`src/rtl/conv_wload_pkg.sv`:
```
// ---------------------------------------------------------------------------
// conv_wload_pkg
// Shared types and constants for the convolution weight loader.
//   - wload_state_e : loader FSM states (ZFILL exists only when the
//                     CONV_WLOAD_ZERO_FILL_EN macro is defined)
//   - BANK_IDX_W    : bank-index width for the default 16-bank build
//   - bank_idx_width: bank-index width for an arbitrary bank count
// ---------------------------------------------------------------------------
package conv_wload_pkg;

    localparam int DIMENSION_DEFAULT = 16;
    localparam int BANK_IDX_W        = $clog2(DIMENSION_DEFAULT);

    // A single bank still needs a 1-bit index so the counter has a width.
    function automatic int bank_idx_width(input int dim);
        return (dim > 1) ? $clog2(dim) : 1;
    endfunction

`ifdef CONV_WLOAD_ZERO_FILL_EN
    typedef enum logic [2:0] {
        IDLE     = 3'd0,
        LOAD     = 3'd1,
        ACK      = 3'd2,
        WAIT_LOW = 3'd3,
        ZFILL    = 3'd4
    } wload_state_e;
`else
    typedef enum logic [2:0] {
        IDLE     = 3'd0,
        LOAD     = 3'd1,
        ACK      = 3'd2,
        WAIT_LOW = 3'd3
    } wload_state_e;
`endif

endpackage

```
`src/rtl/conv_weight_loader_if.sv`:
```
// ---------------------------------------------------------------------------
// conv_weight_loader_if
// Weight stream feeding the loader.
//   tdata  : weight word (DW bits)
//   tvalid : source has a word
//   tready : loader accepts a word
//   tlast  : final word of a filter group
// Modports: master = stream source, slave = loader.
// ---------------------------------------------------------------------------
interface conv_weight_loader_if #(
    parameter int DW = 16
);
    logic [DW-1:0] tdata;
    logic          tvalid;
    logic          tready;
    logic          tlast;

    modport master (output tdata, output tvalid, output tlast, input tready);
    modport slave  (input tdata, input tvalid, input tlast, output tready);
endinterface

```
`src/rtl/conv_wload_addr_gen.sv`:
```
// ---------------------------------------------------------------------------
// conv_wload_addr_gen
// Bank-major (bank_idx, addr) counter pair for the weight loader.
//   clk, rst_n : clock, asynchronous active-low reset
//   en         : advance one location
//   clr        : return to bank 0, address 0 (wins over en)
//   n          : words per bank (latched group size, must be non-zero)
//   bank_idx   : current bank
//   addr       : current address within the bank
//   is_final   : current location is the last of the group
// ---------------------------------------------------------------------------
module conv_wload_addr_gen
    import conv_wload_pkg::*;
#(
    parameter int Dimension      = 16,
    parameter int ADDRESS_LENGTH = 10,
    localparam int BW            = bank_idx_width(Dimension)
) (
    input  logic                      clk,
    input  logic                      rst_n,
    input  logic                      en,
    input  logic                      clr,
    input  logic [ADDRESS_LENGTH-1:0] n,
    output logic [BW-1:0]             bank_idx,
    output logic [ADDRESS_LENGTH-1:0] addr,
    output logic                      is_final
);

    localparam logic [ADDRESS_LENGTH-1:0] ONE_A     = ADDRESS_LENGTH'(1);
    localparam logic [BW-1:0]             ONE_B     = BW'(1);
    localparam logic [BW-1:0]             LAST_BANK = BW'(Dimension - 1);

    logic [ADDRESS_LENGTH-1:0] last_addr;
    logic                      addr_wrap;

    assign last_addr = n - ONE_A;
    assign addr_wrap = (addr == last_addr);
    assign is_final  = addr_wrap && (bank_idx == LAST_BANK);

    always_ff @(posedge clk or negedge rst_n) begin
        if (!rst_n) begin
            bank_idx <= '0;
            addr     <= '0;
        end else if (clr) begin
            bank_idx <= '0;
            addr     <= '0;
        end else if (en) begin
            if (addr_wrap) begin
                addr     <= '0;
                bank_idx <= bank_idx + ONE_B;
            end else begin
                addr <= addr + ONE_A;
            end
        end
    end

endmodule

```
`src/rtl/conv_weight_loader.sv`:
```
// ---------------------------------------------------------------------------
// conv_weight_loader
// Pulls one filter group of weights from a stream and writes it bank-major
// into Dimension weight BRAMs through port A, then pulses weight_ack.
//   clk, rst_n     : clock, asynchronous active-low reset
//   weight_req     : level request from conv control (held until ack)
//   weight_ack     : one-cycle pulse, group fully written
//   words_per_bank : words per bank, sampled when the request is accepted
//   s_axis         : weight stream (slave side)
//   ena_weight     : per-bank port-A enable (one-hot on a write)
//   wea_weight     : per-bank port-A write enable
//   addra_weight   : port-A address shared by all banks
//   dina_weight    : port-A write data shared by all banks
//   busy           : high outside IDLE
//   err_tlast      : sticky framing error, cleared on the next accept
// Build option: CONV_WLOAD_ZERO_FILL_EN -- an early tlast ends the stream and
// the remaining locations are written with zero before the ack.
// ---------------------------------------------------------------------------
module conv_weight_loader
    import conv_wload_pkg::*;
#(
    parameter int DW             = 16,
    parameter int Dimension      = 16,
    parameter int ADDRESS_LENGTH = 10
) (
    input  logic                      clk,
    input  logic                      rst_n,
    input  logic                      weight_req,
    output logic                      weight_ack,
    input  logic [ADDRESS_LENGTH-1:0] words_per_bank,
    conv_weight_loader_if.slave       s_axis,
    output logic [Dimension-1:0]      ena_weight,
    output logic [Dimension-1:0]      wea_weight,
    output logic [ADDRESS_LENGTH-1:0] addra_weight,
    output logic [DW-1:0]             dina_weight,
    output logic                      busy,
    output logic                      err_tlast
);

    localparam int BW = bank_idx_width(Dimension);
    localparam logic [Dimension-1:0] BANK0_ONEHOT = Dimension'(1);

    wload_state_e              state, state_nxt;
    logic [ADDRESS_LENGTH-1:0] n_lat;
    logic [BW-1:0]             bank_idx;
    logic [ADDRESS_LENGTH-1:0] addr;
    logic                      is_final;

    logic                      accept_req;
    logic                      cnt_en;
    logic                      wr_fire;
    logic [DW-1:0]             wr_data;
    logic                      err_set;
    logic                      tready;

    logic [Dimension-1:0]      ena_p1;
    logic [Dimension-1:0]      wea_p1;
    logic [ADDRESS_LENGTH-1:0] addra_p1;
    logic [DW-1:0]             dina_p1;
    logic                      ack_p1;
    logic                      err_q;

    conv_wload_addr_gen #(
        .Dimension      (Dimension),
        .ADDRESS_LENGTH (ADDRESS_LENGTH)
    ) u_addr_gen (
        .clk      (clk),
        .rst_n    (rst_n),
        .en       (cnt_en),
        .clr      (accept_req),
        .n        (n_lat),
        .bank_idx (bank_idx),
        .addr     (addr),
        .is_final (is_final)
    );

    always_ff @(posedge clk or negedge rst_n) begin
        if (!rst_n) begin
            state <= IDLE;
        end else begin
            state <= state_nxt;
        end
    end

    always_comb begin
        state_nxt  = state;
        accept_req = 1'b0;
        cnt_en     = 1'b0;
        wr_fire    = 1'b0;
        wr_data    = s_axis.tdata;
        err_set    = 1'b0;
        tready     = 1'b0;
        case (state)
            IDLE: begin
                if (weight_req) begin
                    accept_req = 1'b1;
                    // An empty group skips straight to the acknowledge.
                    state_nxt  = (words_per_bank == '0) ? ACK : LOAD;
                end
            end
            LOAD: begin
                tready = 1'b1;
                if (s_axis.tvalid) begin
                    cnt_en  = 1'b1;
                    wr_fire = 1'b1;
                    if (is_final) begin
                        err_set   = !s_axis.tlast;
                        state_nxt = ACK;
                    end else if (s_axis.tlast) begin
                        err_set = 1'b1;
`ifdef CONV_WLOAD_ZERO_FILL_EN
                        state_nxt = ZFILL;
`endif
                    end
                end
            end
`ifdef CONV_WLOAD_ZERO_FILL_EN
            ZFILL: begin
                // One zero word per cycle, same bank-major order as the stream.
                cnt_en  = 1'b1;
                wr_fire = 1'b1;
                wr_data = '0;
                if (is_final) begin
                    state_nxt = ACK;
                end
            end
`endif
            ACK: begin
                state_nxt = WAIT_LOW;
            end
            WAIT_LOW: begin
                // Requester may still hold req for a cycle after seeing ack.
                if (!weight_req) begin
                    state_nxt = IDLE;
                end
            end
            default: begin
                state_nxt = IDLE;
            end
        endcase
    end

    always_ff @(posedge clk or negedge rst_n) begin
        if (!rst_n) begin
            n_lat <= '0;
            err_q <= 1'b0;
        end else begin
            if (accept_req) begin
                n_lat <= words_per_bank;
            end
            if (accept_req) begin
                err_q <= 1'b0;
            end else if (err_set) begin
                err_q <= 1'b1;
            end
        end
    end

    // ---- p1: registered port-A write and acknowledge ----
    always_ff @(posedge clk or negedge rst_n) begin
        if (!rst_n) begin
            ena_p1   <= '0;
            wea_p1   <= '0;
            addra_p1 <= '0;
            dina_p1  <= '0;
            ack_p1   <= 1'b0;
        end else begin
            ena_p1 <= wr_fire ? (BANK0_ONEHOT << bank_idx) : '0;
            wea_p1 <= wr_fire ? (BANK0_ONEHOT << bank_idx) : '0;
            if (wr_fire) begin
                addra_p1 <= addr;
                dina_p1  <= wr_data;
            end
            ack_p1 <= (state == ACK);
        end
    end

    assign s_axis.tready = tready;
    assign ena_weight    = ena_p1;
    assign wea_weight    = wea_p1;
    assign addra_weight  = addra_p1;
    assign dina_weight   = dina_p1;
    assign weight_ack    = ack_p1;
    assign busy          = (state != IDLE);
    assign err_tlast     = err_q;

endmodule

```
`src/flat_wrapper.sv`:
```
// flat-port wrapper written by rule: the top's interface ports become plain ports
module conv_weight_loader_flat import conv_wload_pkg::*;
#(
    parameter int DW             = 16,
    parameter int Dimension      = 16,
    parameter int ADDRESS_LENGTH = 10
)
  (clk, rst_n, weight_req, weight_ack, words_per_bank, ena_weight, wea_weight, addra_weight, dina_weight, busy, err_tlast, s_axis_tdata, s_axis_tvalid, s_axis_tlast, s_axis_tready);
  conv_weight_loader_if #(.DW(DW)) s_axis_i ();
  input  logic clk;
  input  logic rst_n;
  input  logic weight_req;
  output logic weight_ack;
  input  logic [ADDRESS_LENGTH-1:0] words_per_bank;
  output logic [Dimension-1:0] ena_weight;
  output logic [Dimension-1:0] wea_weight;
  output logic [ADDRESS_LENGTH-1:0] addra_weight;
  output logic [DW-1:0] dina_weight;
  output logic busy;
  output logic err_tlast;
  input wire logic [$bits(s_axis_i.tdata)-1:0] s_axis_tdata;
  input wire logic [$bits(s_axis_i.tvalid)-1:0] s_axis_tvalid;
  input wire logic [$bits(s_axis_i.tlast)-1:0] s_axis_tlast;
  output wire logic [$bits(s_axis_i.tready)-1:0] s_axis_tready;
  assign s_axis_i.tdata = s_axis_tdata;
  assign s_axis_i.tvalid = s_axis_tvalid;
  assign s_axis_i.tlast = s_axis_tlast;
  assign s_axis_tready = s_axis_i.tready;
  conv_weight_loader #(.DW(DW), .Dimension(Dimension), .ADDRESS_LENGTH(ADDRESS_LENGTH)) u_core (.clk(clk), .rst_n(rst_n), .weight_req(weight_req), .weight_ack(weight_ack), .words_per_bank(words_per_bank), .s_axis(s_axis_i), .ena_weight(ena_weight), .wea_weight(wea_weight), .addra_weight(addra_weight), .dina_weight(dina_weight), .busy(busy), .err_tlast(err_tlast));
endmodule
```
`config.mk`:
```
export PLATFORM = asap7
export DESIGN_NAME = conv_weight_loader_flat
export DESIGN_NICKNAME = d
export VERILOG_FILES = /design/src/rtl/conv_wload_pkg.sv /design/src/rtl/conv_weight_loader_if.sv /design/src/rtl/conv_wload_addr_gen.sv /design/src/rtl/conv_weight_loader.sv /design/src/flat_wrapper.sv
export SDC_FILE = /design/constraint.sdc
export NUM_CORES = 1
export LEC_CHECK = 0
export ABC_AREA = 1
export BUFFER_PORTS_ARGS = -buffer_cell BUFx2_ASAP7_75t_R
export CORE_MARGIN = 2
export CORE_UTILIZATION = 50
export CORNER = TC
export CTS_CLUSTER_DIAMETER = 8
export CTS_CLUSTER_SIZE = 40
export DETAILED_ROUTE_END_ITERATION = 10
export GPL_ROUTABILITY_DRIVEN = 0
export GPL_TIMING_DRIVEN = 0
export PLACE_DENSITY_LB_ADDON = 0.12
export SYNTH_ARGS = -nofsm -noshare
export SYNTH_HDL_FRONTEND = slang
export SYNTH_SLANG_ARGS = --single-unit
```
`constraint.sdc`:
```
# times in ps, capacitances in fF
create_clock -name clk -period 1072 [get_ports clk]
set_clock_uncertainty 10 [all_clocks]
set_input_delay 214.4 -clock clk [delete_from_list [all_inputs] [get_ports clk]]
set_output_delay 214.4 -clock clk [all_outputs]
set_load 1 [all_outputs]
```
# Word-level counts from Yosys, hierarchy flattened
# Index checks and enable logic that the tools add are counted.
[totals]
in_bits = 31
out_inout_bits = 62
mem_bits_ro = 0
ram_bits = 0
memories = 0
latch_bits = 0
ff_bits = 71
[op_classes]
muxes = 24
order_cmp = 0
addsub = 3
n_div = 0
n_mul = 0
n_bitwise = 0
n_reduce_logical = 10
shifts = 1
n_eq_ne = 9
[op_table]
columns = ["operator", "n"]
rows = [
  ["2-to-1 mux 10 bit", 3],
  ["2-to-1 mux 16 bit", 1],
  ["<< shifter 1 x 4 -> 16 bit (first input constant)", 1],
  ["2-to-1 mux 3 bit", 4],
  ["2-to-1 mux 4 bit", 3],
  ["one-hot mux 3 bit (4 select lines)", 1],
  ["2-to-1 mux 1 bit", 11],
  ["adder 10 x 1 -> 10 bit (second input constant)", 1],
  ["equality test 10 bit", 1],
  ["logical NOT 10 bit", 1],
  ["subtractor 10 x 1 -> 10 bit (second input constant)", 1],
  ["equality test 3 x 2 -> 1 bit (second input constant)", 2],
  ["inequality test 2 bit (second input constant)", 3],
  ["nonzero test 2 bit", 3],
  ["adder 4 x 1 -> 4 bit (second input constant)", 1],
  ["equality test 4 bit (second input constant)", 1],
  ["AND reduction 4 bit", 1],
  ["equality test 3 x 1 -> 1 bit (second input constant)", 1],
  ["logical NOT 3 bit", 1],
  ["nonzero test 3 bit", 1],
  ["2-to-1 mux 2 bit", 1],
  ["inequality test 2 x 1 -> 1 bit (second input constant)", 1],
  ["AND reduction 2 bit", 1],
  ["logical AND 1 bit", 1],
  ["logical NOT 1 bit", 1],
]

# Longest topological paths before layout
# Gate-level depths: netlist of the first run.
[logic_depth]
depth_word = 8
depth_mapped = 12
depth_no_buf = 11

# Hierarchy
# From an unflattened synthesis of the first run, not the netlist that was laid out.
[unflattened]
cells_unflattened = 473
area_unflattened_um2 = 62.432
[by_module_without_submodules]
columns = ["module", "cells_per_inst", "n_inst", "area_per_inst_um2"]
rows = [
  ["conv_weight_loader", 276, 1, 39.147],
  ["conv_wload_addr_gen", 197, 1, 23.284],
]

# Least setup slack after synthesis of the first run
# No wires, ideal clock.
[synth_timing]
kind = "in2reg"
from = "input port s_axis_tvalid"
to = "register u_core.state[1]"
path_stages = 6
path_slack_ps = 662.4
n_path_buf = 0
arrival_time_ps = 371.8
setup_ps = 27.8
required_time_ps = 1034.2
cell_sequence = "AND3x1 INVx1 OA211x2 AOI21x1 NAND2x1 OAI21x1"
[synth_via]
elab_chain_cells = 2
[synth_rtl]
columns = ["element", "line_no", "text"]
rows = [
  ["start, declared", "flat_wrapper.sv:22", "input wire logic [$bits(s_axis_i.tvalid)-1:0] s_axis_tvalid;"],
  ["inequality test 2 bit (no line)", "-", ""],
  ["AND reduction 4 bit (no line)", "-", ""],
  ["end signal, assigned", "conv_weight_loader.sv:81", "state <= state_nxt;"],
  ["end, declared", "conv_weight_loader.sv:43", "wload_state_e state, state_nxt;"],
]
# Every way passes these cells.
# A chain may end at the register's enable or synchronous reset.

# Worst setup path in the final report of the first run
[layout_timing]
from = "register u_core.state[1]"
to = "output port s_axis_tready"
[layout_via]
elab_chain_cells = 2
[layout_rtl]
columns = ["element", "line_no", "text"]
rows = [
  ["equality test 3 x 1 -> 1 bit", "conv_weight_loader.sv:93", "case (state)"],
  ["2-to-1 mux 1 bit", "conv_weight_loader.sv:93", ""],
  ["end, declared", "flat_wrapper.sv:24", "output wire logic [$bits(s_axis_i.tready)-1:0] s_axis_tready;"],
]
# Every way passes these cells.

==> results of run 1 <==
cells by family (layout without fill, tap and decap cells):
kind of cell           count (synthesis)  after routing
AND/OR/NAND/NOR                      136            136
buffers and inverters                109            218
AO/OA/AOI/OAI                         74             74
flip-flops                            70             70
XOR/XNOR                              15             15
other                                  1             70
registers in the layout (all words and copies together) (netlist names):
signal                      count
u_core.addra_weight            10
u_core.weight_ack               1
u_core.u_addr_gen.bank_idx      4
u_core.u_addr_gen.addr         10
u_core.ena_weight              16
u_core.state                    2
u_core.n_lat                   10
u_core.err_tlast                1
u_core.dina_weight             16
worst max-delay path: cells and delay by family, from the launching register on:
family,cells,cell delay [ps]
DFF,1,88
buffers and inverters,3,108
and+or+nand+nor,1,41
cells in the mapped netlist (all sizes together):
library cell,n,area share [%]
BUF,32,4.3
TIEHI,1,0.078
XOR2,14,4.0
INV,77,6.0
AO21,38,6.0
NAND3,6,1.7
OA21,1,0.18
OR2,1,0.16
OAI21,15,3.1
OA211,1,0.21
XNOR2,1,0.29
AND5,13,2.7
NOR2,49,7.9
OR3,2,0.31
NOR3,3,1.1
AND2,6,1.0
AOI21,10,2.1
AND4,2,0.36
AND3,23,3.6
NAND2,31,5.3
OAI22,8,2.1
DFFASRHQN,70,47
AOI211,1,0.31
final timing paths:
| kind | to | slack [ps] | from |
|---|---|---|---|
| worst min-delay path | u_core.err_tlast$_DFFE_PN0P_ | 48 | u_core.err_tlast$_DFFE_PN0P_ |
| worst min register to register | u_core.err_tlast$_DFFE_PN0P_ | 48 | u_core.err_tlast$_DFFE_PN0P_ |
| max in group asynchronous | u_core.n_lat[8]$_DFFE_PN0P_ | 811 | rst_n |
| worst max-delay path | s_axis_tready | 544 | u_core.state[1]$_DFFE_PN0P_ |
| min in group asynchronous | u_core.dina_weight[5]$_DFFE_PN0P_ | 136 | rst_n |
| worst max register to register | u_core.u_addr_gen.addr[8]$_DFFE_PN0P_ | 680 | u_core.n_lat[1]$_DFFE_PN0P_ |
report_power, final:
part           internal (mW)  total, mW  leakage [nW]  switching, mW
logic                 0.0780      0.184          35.4          0.106
registers             0.0950      0.114          11.0         0.0194
clock network         0.0210     0.0477          1.71         0.0267
total                  0.194      0.346          48.2          0.152
layout by cell type, fill, tap and decap left out, drive strengths merged:
cell type / synthesis / final
AND5: 13 / 13
NAND3: 6 / 6
AO21: 38 / 38
AOI21: 10 / 10
AND4: 2 / 2
TIEHI: 1 / 70
OAI21: 15 / 15
NAND2: 31 / 31
NOR3: 3 / 3
OR3: 2 / 2
OAI22: 8 / 8
BUF: 32 / 139
AND2: 6 / 6
OR2: 1 / 1
OA211: 1 / 1
AOI211: 1 / 1
XNOR2: 1 / 1
NOR2: 49 / 49
OA21: 1 / 1
XOR2: 14 / 14
AND3: 23 / 23
INV: 77 / 79
DFFASRHQN: 70 / 70
area by class of cell:
type	instances	area, um2
Inverter	77	3.37
Clock inverter	2	0.160
Tie cell	70	3.06
Buffer	32	2.41
Timing Repair Buffer	94	7.35
Clock buffer	13	1.31
Fill cell	620	37.9
Tap cell	76	2.22
Multi-Input combinational cell	225	23.7
Sequential cell	70	26.5
metal layers:
metal	vias to the layer above	GRT usage (%)	share of wire [%]
M7	-	0	0
M6	0	0	0
M5	0	2.99	6.6
M4	68	1.91	7.5
M3	184	12.0	47
M2	2001	12.9	39
M1	1545	-	-
metrics by stage:
| stage | setup slack [ps] | hold WS, ps |
|---|---|---|
| after floorplan | 662 | 46.4 |
| after global placement | 616 | 48.3 |
| after detailed placement | 613 | 50.0 |
| after CTS | 541 | 48.7 |
| after global routing | 526 | 51.4 |
| final | 544 | 48.4 |
==> results.cfg, run 1 <==
[outcome]
status = complete, no violations

[floorplan]
io_pins = 93
die-area_um2 = 213
fp.dieH_um = 14.6
rows = 38
die_w_um = 14.6
start_util_pct = 51.9
coreArea_um2 = 108

[synthesis]
seq_area_frac_synth_pct = 47.3
synthAdderAreaFrac_pct = 0
synth-simple-area-share_pct = 24.1
synth_cell_types = 29
netlist_instances = 405
ys_ff_latch = 70
syn-cell-area_um2 = 56.1
synthXorXnorAreaFrac_pct = 4.29
yosys_warnings = 1
synth_compound_area_share_pct = 13.9
synth_comb_area_leader = simple AND/OR/NAND/NOR gates
syn_area_per_cell_um2 = 0.138

[clock_tree]
h-tree-depth = 3
cts.clk_slew.worst_paths_ps = 36
cts-buffers-inserted = 9
cts_setup_buffers = 0
clk_latency_ps = 64
root_buffer = BUFx2
cts_tree = built
ctsLongestPathBuffers = 2
cts.sinks = 70
cts_resized = 0
postCtsHoldBufs = 0

[final_layout]
fin_cells = 659
utilization_pct = 64.9
final_area_um2 = 70.1
antennaDiodeCount = 0
final_nets = 610
area_growth_pct = 25.1
drive_gt1_share_pct = 29.7

[timing]
final-setup-viol-count = 0
min_period_over_period_pct = 49.3
fin_setup_tns_ps = 0
relSlewSlack_pct = 67.9
rsz0062_at_grt = false
slew_viol_final = 0
hold_violations = 0
tightest_slew_ps = 103
max_freq_mhz = 1890
post-route-min-period_ps = 528

[drt]
dr.first_iter.drc_count = 86
first_pass_iters = 3
wl_per_cell_um = 1.59
vias_per_cell = 5.76
drc_errors = 0
route.m4.wl_um = 78
finalWirelength_um = 1050
wl_m3_um = 491
ant_nets = 0
num_vias = 3798
wl_m2_um = 406

[critical_path]
path_cells = INVx1 > NOR2x1 > BUFx2 > BUFx2
worstPathMaxFanout = 10
cp_data_arrival_time_ps = 304
critical_path_required_ps = 848
cp_slowest_cell = DFFASRHQNx1
ff2ff_path_depth = 11
slowest_delay_ps = 88
endpoint_kind = output port
worstSetupPathType = reg2out
crit_path_start_kind = register
crit_path_frequent_cell = BUFx2

[pwr]
power_uw = 346
power.density_nw_per_um2 = 4940
ir_drop_mv = 2.19
p_leak_nw = 48.2

[global_route]
overflow = 0
grt_pass1_vias = 3603
grt_max_degree = 71
grt_pass1_wl_um = 1700
grtUsageTotal_pct = 6.06

[worst_hold_path]
hold_depth = 1
hold_class = reg2reg

[flow_run]
drv_cap = 0

[placed_design]
dp.cells = 642
post-dp-hpwl_um = 831
port_buffers = 92
placed_cell_area_um2 = 68.0
(Power assumes the default switching activity.)
==> run 2: changes to the inputs <==
--- a/config.mk
+++ b/config.mk
@@ -5,7 +5,7 @@
 export SDC_FILE = /design/constraint.sdc
 export NUM_CORES = 1
 export LEC_CHECK = 0
-export ABC_AREA = 1
+export ABC_AREA = 0
 export BUFFER_PORTS_ARGS = -buffer_cell BUFx2_ASAP7_75t_R
 export CORE_MARGIN = 2
 export CORE_UTILIZATION = 50
==> constraint.sdc (replaced) <==
# times in ps, capacitances in fF
create_clock -name clk -period 490 [get_ports clk]
set_clock_uncertainty 10 [all_clocks]
set_input_delay 98 -clock clk [delete_from_list [all_inputs] [get_ports clk]]
set_output_delay 98 -clock clk [all_outputs]
set_load 1 [all_outputs]
==> run 2 against run 1 <==
Die area is 1.7% lower. Synthesized area shrank 2.4%. Via count grew 2.2%. First-iteration DRC count shrank 29%. Global-route usage rose by 0.45 points. Final area fell by 2.0%. Register-to-register slack worse by 540 ps. Utilization shrank 0.32 points. Worst setup slack worse by 400 ps. Hold slack got worse by 22 ps. Largest power group unchanged. Highest routed layer unchanged.
==> results.cfg, run 2 <==
[synthesis]
synth_commonest_cells = DFFASRHQNx1 (70), INVx1 (64), AO21x1 (36)
async_flop_share_pct = 100
yosys_warnings = 1
synth.most_common_cell = DFFASRHQNx1
yosys-top-cells-area = DFFASRHQNx1 (48%), AO21x1 (5.8%), INVx1 (5.1%), AND2x2 (5.0%), BUFx2 (4.7%)
synth_cell_types = 35
seq_area_frac_synth_pct = 48.5
synth_top_area_share_pct = 48.5
ys_ff_latch = 70
netlist_instances = 387
syn_area_per_cell_um2 = 0.141
synth-main-ff-cell = DFFASRHQNx1
syn-cell-area_um2 = 54.7
yosys.area.top_type = DFFASRHQNx1

[clock_tree]
cts_tree = built
cts-buffers-inserted = 9
ctsLongestPathBuffers = 2
cts_resized = 0
postCtsHoldBufs = 0
cts_setup_buffers = 0
h-tree-depth = 3
root_buffer = BUFx2
clk_latency_ps = 63
cts.clk_slew.worst_paths_ps = 31
cts.sinks = 70

[critical_path]
critical_path_required_ps = 527
crit_path_start_kind = register
r2r-start = u_core.n_lat[2]$_DFFE_PN0P_
worstSetupPathType = reg2reg
crit_start = u_core.n_lat[2]$_DFFE_PN0P_
worstPathMaxFanout = 9
ff2ff_path_depth = 7
cp_data_arrival_time_ps = 386
endpoint_kind = register

[floorplan]
die_w_um = 14.5
coreArea_um2 = 106
fp.dieH_um = 14.5
die-area_um2 = 209
start_util_pct = 51.5
io_pins = 93
rows = 38

[final_layout]
final_common_cell = BUFx2
multiInputGateArea_um2 = 22.1
seqCellArea_um2 = 26.5
antennaDiodeCount = 0
fin_cells = 640
final_area_um2 = 68.7
final_nets = 592
final_cell_mix = BUFx2 (138), DFFASRHQNx1 (70), TIEHIx1 (70)
area_growth_pct = 25.5
drive_gt1_share_pct = 38.7
n_fill_cell = 645

[drt]
route.m4.wl_um = 79
wl_m2_um = 420
first_pass_iters = 2
finalWirelength_um = 1100
vias_per_cell = 6.06
drc_errors = 0
dr.first_iter.drc_count = 61
num_vias = 3880
wl_per_cell_um = 1.73
wl_m3_um = 544
ant_nets = 0

[timing]
hold_violations = 0
rsz0062_at_grt = false
final-setup-viol-count = 0
fin_setup_tns_ps = 0
post-route-min-period_ps = 349
min_period_over_period_pct = 71.2
max_freq_mhz = 2870
relSlewSlack_pct = 75.0
slew_viol_final = 0
tightest_slew_ps = 80.0
holdWs_ps = 26.4

[global_route]
grtUsageTotal_pct = 6.51
overflow = 0
grt_pass1_vias = 3626
grt_max_degree = 71
grt_pass1_wl_um = 1800

[pwr]
power_switching_uw = 259
p_comb_share_pct = 50.1
p_leak_nw = 50.7
swShare_pct = 36.9
power.density_nw_per_um2 = 10200
ir_drop_mv = 3.90
intPower_uw = 443
seqPwrFrac_pct = 35.7
clkPwrFrac_pct = 14.2

[placed_design]
port_buffers = 92
dp.cells = 624
placed_cell_area_um2 = 66.7
post-dp-hpwl_um = 861

[flow_run]
drv_cap = 0

[outcome]
status = complete, no violations

[worst_hold_path]
hold_class = in2async
run 2: worst paths after layout:
kind	to	slack, ps
setup / recovery	u_core.u_addr_gen.bank_idx[1]$_DFFE_PN0P_	141
max in group asynchronous	u_core.addra_weight[5]$_DFFE_PN0P_	368
setup reg to reg	u_core.u_addr_gen.bank_idx[1]$_DFFE_PN0P_	141
min in group clk	u_core.n_lat[6]$_DFFE_PN0P_	41
hold / removal	u_core.ena_weight[10]$_DFF_PN0_	26
hold reg to reg	u_core.addra_weight[4]$_DFFE_PN0P_	46
run 2: per-layer routing:
metal / global-route usage [%] / share of wire, %
M2: 13.6 / 38
M3: 13.3 / 49
M4: 1.94 / 7.2
M5: 2.96 / 5.4
M6: 0 / 0
M7: 0 / 0
run 2: logic make-up (layout without fill, tap and decap cells):
logic type,after synthesis,in the layout,share of synthesized area (%)
flops,70,70,48.5
other cells,1,70,0.0799
buf+inv,105,213,11.1
xor+xnor,14,14,4.15
compound gates,72,72,14.2
simple gates,125,125,22.1
run 2: cell type report:
class	instances	area share, %
Tie cell	70	4.46
Buffer	41	4.73
Timing Repair Buffer	94	10.7
Sequential cell	70	38.6
Tap cell	76	3.23
Clock buffer	14	2.02
Multi-Input combinational cell	211	32.2
Inverter	64	4.07
run 2: metrics by stage:
step | utilization, % | setup WS (ps) | power, mW
floorplan | - | 161 | 0.537
global placement | 62.7 | 147 | 0.603
detailed placement | 62.7 | 146 | 0.607
CTS | 64.0 | 143 | 0.705
global route | 64.6 | 132 | 0.733
finish | 64.6 | 141 | 0.702
run 2: power groups by stage:
stage / clock network, mW / registers [mW] / logic [mW]
5_1_grt: 0.107 / 0.254 / 0.372
6_report: 0.0995 / 0.251 / 0.352
3_3_place_gp: 0 / 0.256 / 0.347
4_1_cts: 0.101 / 0.251 / 0.353
2_1_floorplan: 0 / 0.251 / 0.286
3_5_place_dp: 0 / 0.256 / 0.351
run 2: critical path, cell delays in order, from the launching register on:
cell and delay [ps]:
DFFASRHQNx1 80, AND4x1 41, BUFx6f 23, XNOR2x1 22, AND4x1 37, AND5x2 60, AND4x2 40, OR3x2 17
==> run 3: changes to the inputs <==
==> constraint.sdc (replaced) <==
# times in ps, capacitances in fF
create_clock -name clk -period 349 [get_ports clk]
set_clock_uncertainty 10 [all_clocks]
set_input_delay 69.8 -clock clk [delete_from_list [all_inputs] [get_ports clk]]
set_output_delay 69.8 -clock clk [all_outputs]
set_load 1 [all_outputs]
==> run 3 against run 2 <==
First-iteration DRC count increased by 38%. Die area unchanged. Critical path depth unchanged. Clock power increased by 40%. Worst setup slack got worse by 130 ps. Via count increased by 0.39%. Count of clock-buffer cells in the layout unchanged. Hold slack got worse by 13 ps. Final area increased by 1.0%. Utilization increased by 0.67 points.
==> results.cfg, run 3 (same netlist as run 2, synthesis figures left out) <==
[final_layout]
final_cell_mix = BUFx2 (139), DFFASRHQNx1 (70), TIEHIx1 (70)
final_area_um2 = 69.4
n_fill_cell = 638
utilization_pct = 65.3
final_common_cell = BUFx2
drive_gt1_share_pct = 39.3
fin_cells = 648
antennaDiodeCount = 0
final_nets = 600
area_growth_pct = 26.8

[clock_tree]
root_buffer = BUFx2
cts-buffers-inserted = 9
h-tree-depth = 3
ctsLongestPathBuffers = 2
cts_tree = built
clk_latency_ps = 63
cts_resized = 0
cts.sinks = 70
cts.clk_slew.worst_paths_ps = 33

[worst_hold_path]
hold_class = in2reg
hold_path.startpoint = words_per_bank[6]

[pwr]
power.density_nw_per_um2 = 14500
ir_drop_mv = 5.49
p_leak_nw = 51.5
power_mw = 1.01

[global_route]
grt_max_degree = 71
grt_pass1_vias = 3626
grt_pass1_wl_um = 1800
overflow = 0
grtUsageTotal_pct = 6.51

[timing]
final-setup-viol-count = 0
post-route-min-period_ps = 338
min_period_over_period_pct = 96.9
relSlewSlack_pct = 74.8
max_freq_mhz = 2960
tightest_slew_ps = 80.6
finalWorstSetupSlack_ps = 10.8
rsz0062_at_grt = false
hold_violations = 0
holdWs_ps = 12.9
fin_setup_tns_ps = 0
slew_viol_final = 0

[critical_path]
worstPathMaxFanout = 7
critical_path_required_ps = 395
endpoint_kind = register
r2r-start = u_core.n_lat[0]$_DFFE_PN0P_
cp_data_arrival_time_ps = 385
reg2reg_slack_ps = 11
worstSetupPathType = reg2reg
crit_start = u_core.n_lat[0]$_DFFE_PN0P_
crit_path_start_kind = register

[flow_run]
drv_cap = 0

[placed_design]
placed_cell_area_um2 = 66.7
dp.cells = 624
post-dp-hpwl_um = 861
port_buffers = 92
dp_slack_ps = 4.93

[floorplan]
start_util_pct = 51.5
die_w_um = 14.5
fp.dieH_um = 14.5
rows = 38
die-area_um2 = 209
io_pins = 93
coreArea_um2 = 106

[drt]
vias_per_cell = 6.01
dr.first_iter.drc_count = 84
finalWirelength_um = 1130
wl_m3_um = 559
drc_errors = 0
wl_per_cell_um = 1.74
num_vias = 3895
wl_m2_um = 428
ant_nets = 0
route.m4.wl_um = 83
first_pass_iters = 2

[outcome]
status = complete, no violations
==> run 3: worst max-delay path, stage by stage, from the launching register on <==
cell,delay (ps)
DFFASRHQNx1,76
AND4x1,39
BUFx6f,23
AND4x2,38
XNOR2x1,28
AND5x1,58
NOR3x1,25
OR3x2,36
==> run 3: timing repair <==
item / 4_1_cts / 5_1_grt
hold buffers: 0 / 1
setup buffers: 0 / 6
endpoints found under the hold margin: 0 / 13
setup endpoints to repair: 0 / 12
==> run 3: path summary, 6_finish.rpt <==
check,cells past startpoint,end
max,7,u_core.u_addr_gen.bank_idx[2]$_DFFE_PN0P_
min,2,u_core.n_lat[6]$_DFFE_PN0P_
max reg2reg,7,u_core.u_addr_gen.bank_idx[2]$_DFFE_PN0P_
min reg2reg,1,u_core.addra_weight[4]$_DFFE_PN0P_
max in group asynchronous,3,u_core.addra_weight[5]$_DFFE_PN0P_
min in group asynchronous,2,u_core.ena_weight[10]$_DFF_PN0_
==> run 3: per-layer routing <==
layer,vias up,GRT usage (%),part of all wire [%]
M7,-,0,0
M6,0,0,0
M5,0,2.96,4.9
M4,60,1.94,7.4
M3,191,13.3,50
M2,2115,13.6,38
M1,1529,-,-
==> run 3: power by group <==
part	switching, mW	internal (mW)
Combinational	0.250	0.266
Sequential	0.0471	0.303
Clock	0.0746	0.0647
Total	0.372	0.633
==> run 3: final cells by class <==
class	instances	area (um2)	share of cell area (%)
Tap cell	76	2.22	3.19
Buffer	41	3.25	4.68
Multi-Input combinational cell	212	22.2	32.0
Clock buffer	14	1.39	1.99
Tie cell	70	3.06	4.41
Sequential cell	70	26.5	38.2
Timing Repair Buffer	101	7.95	11.4
Inverter	64	2.80	4.03
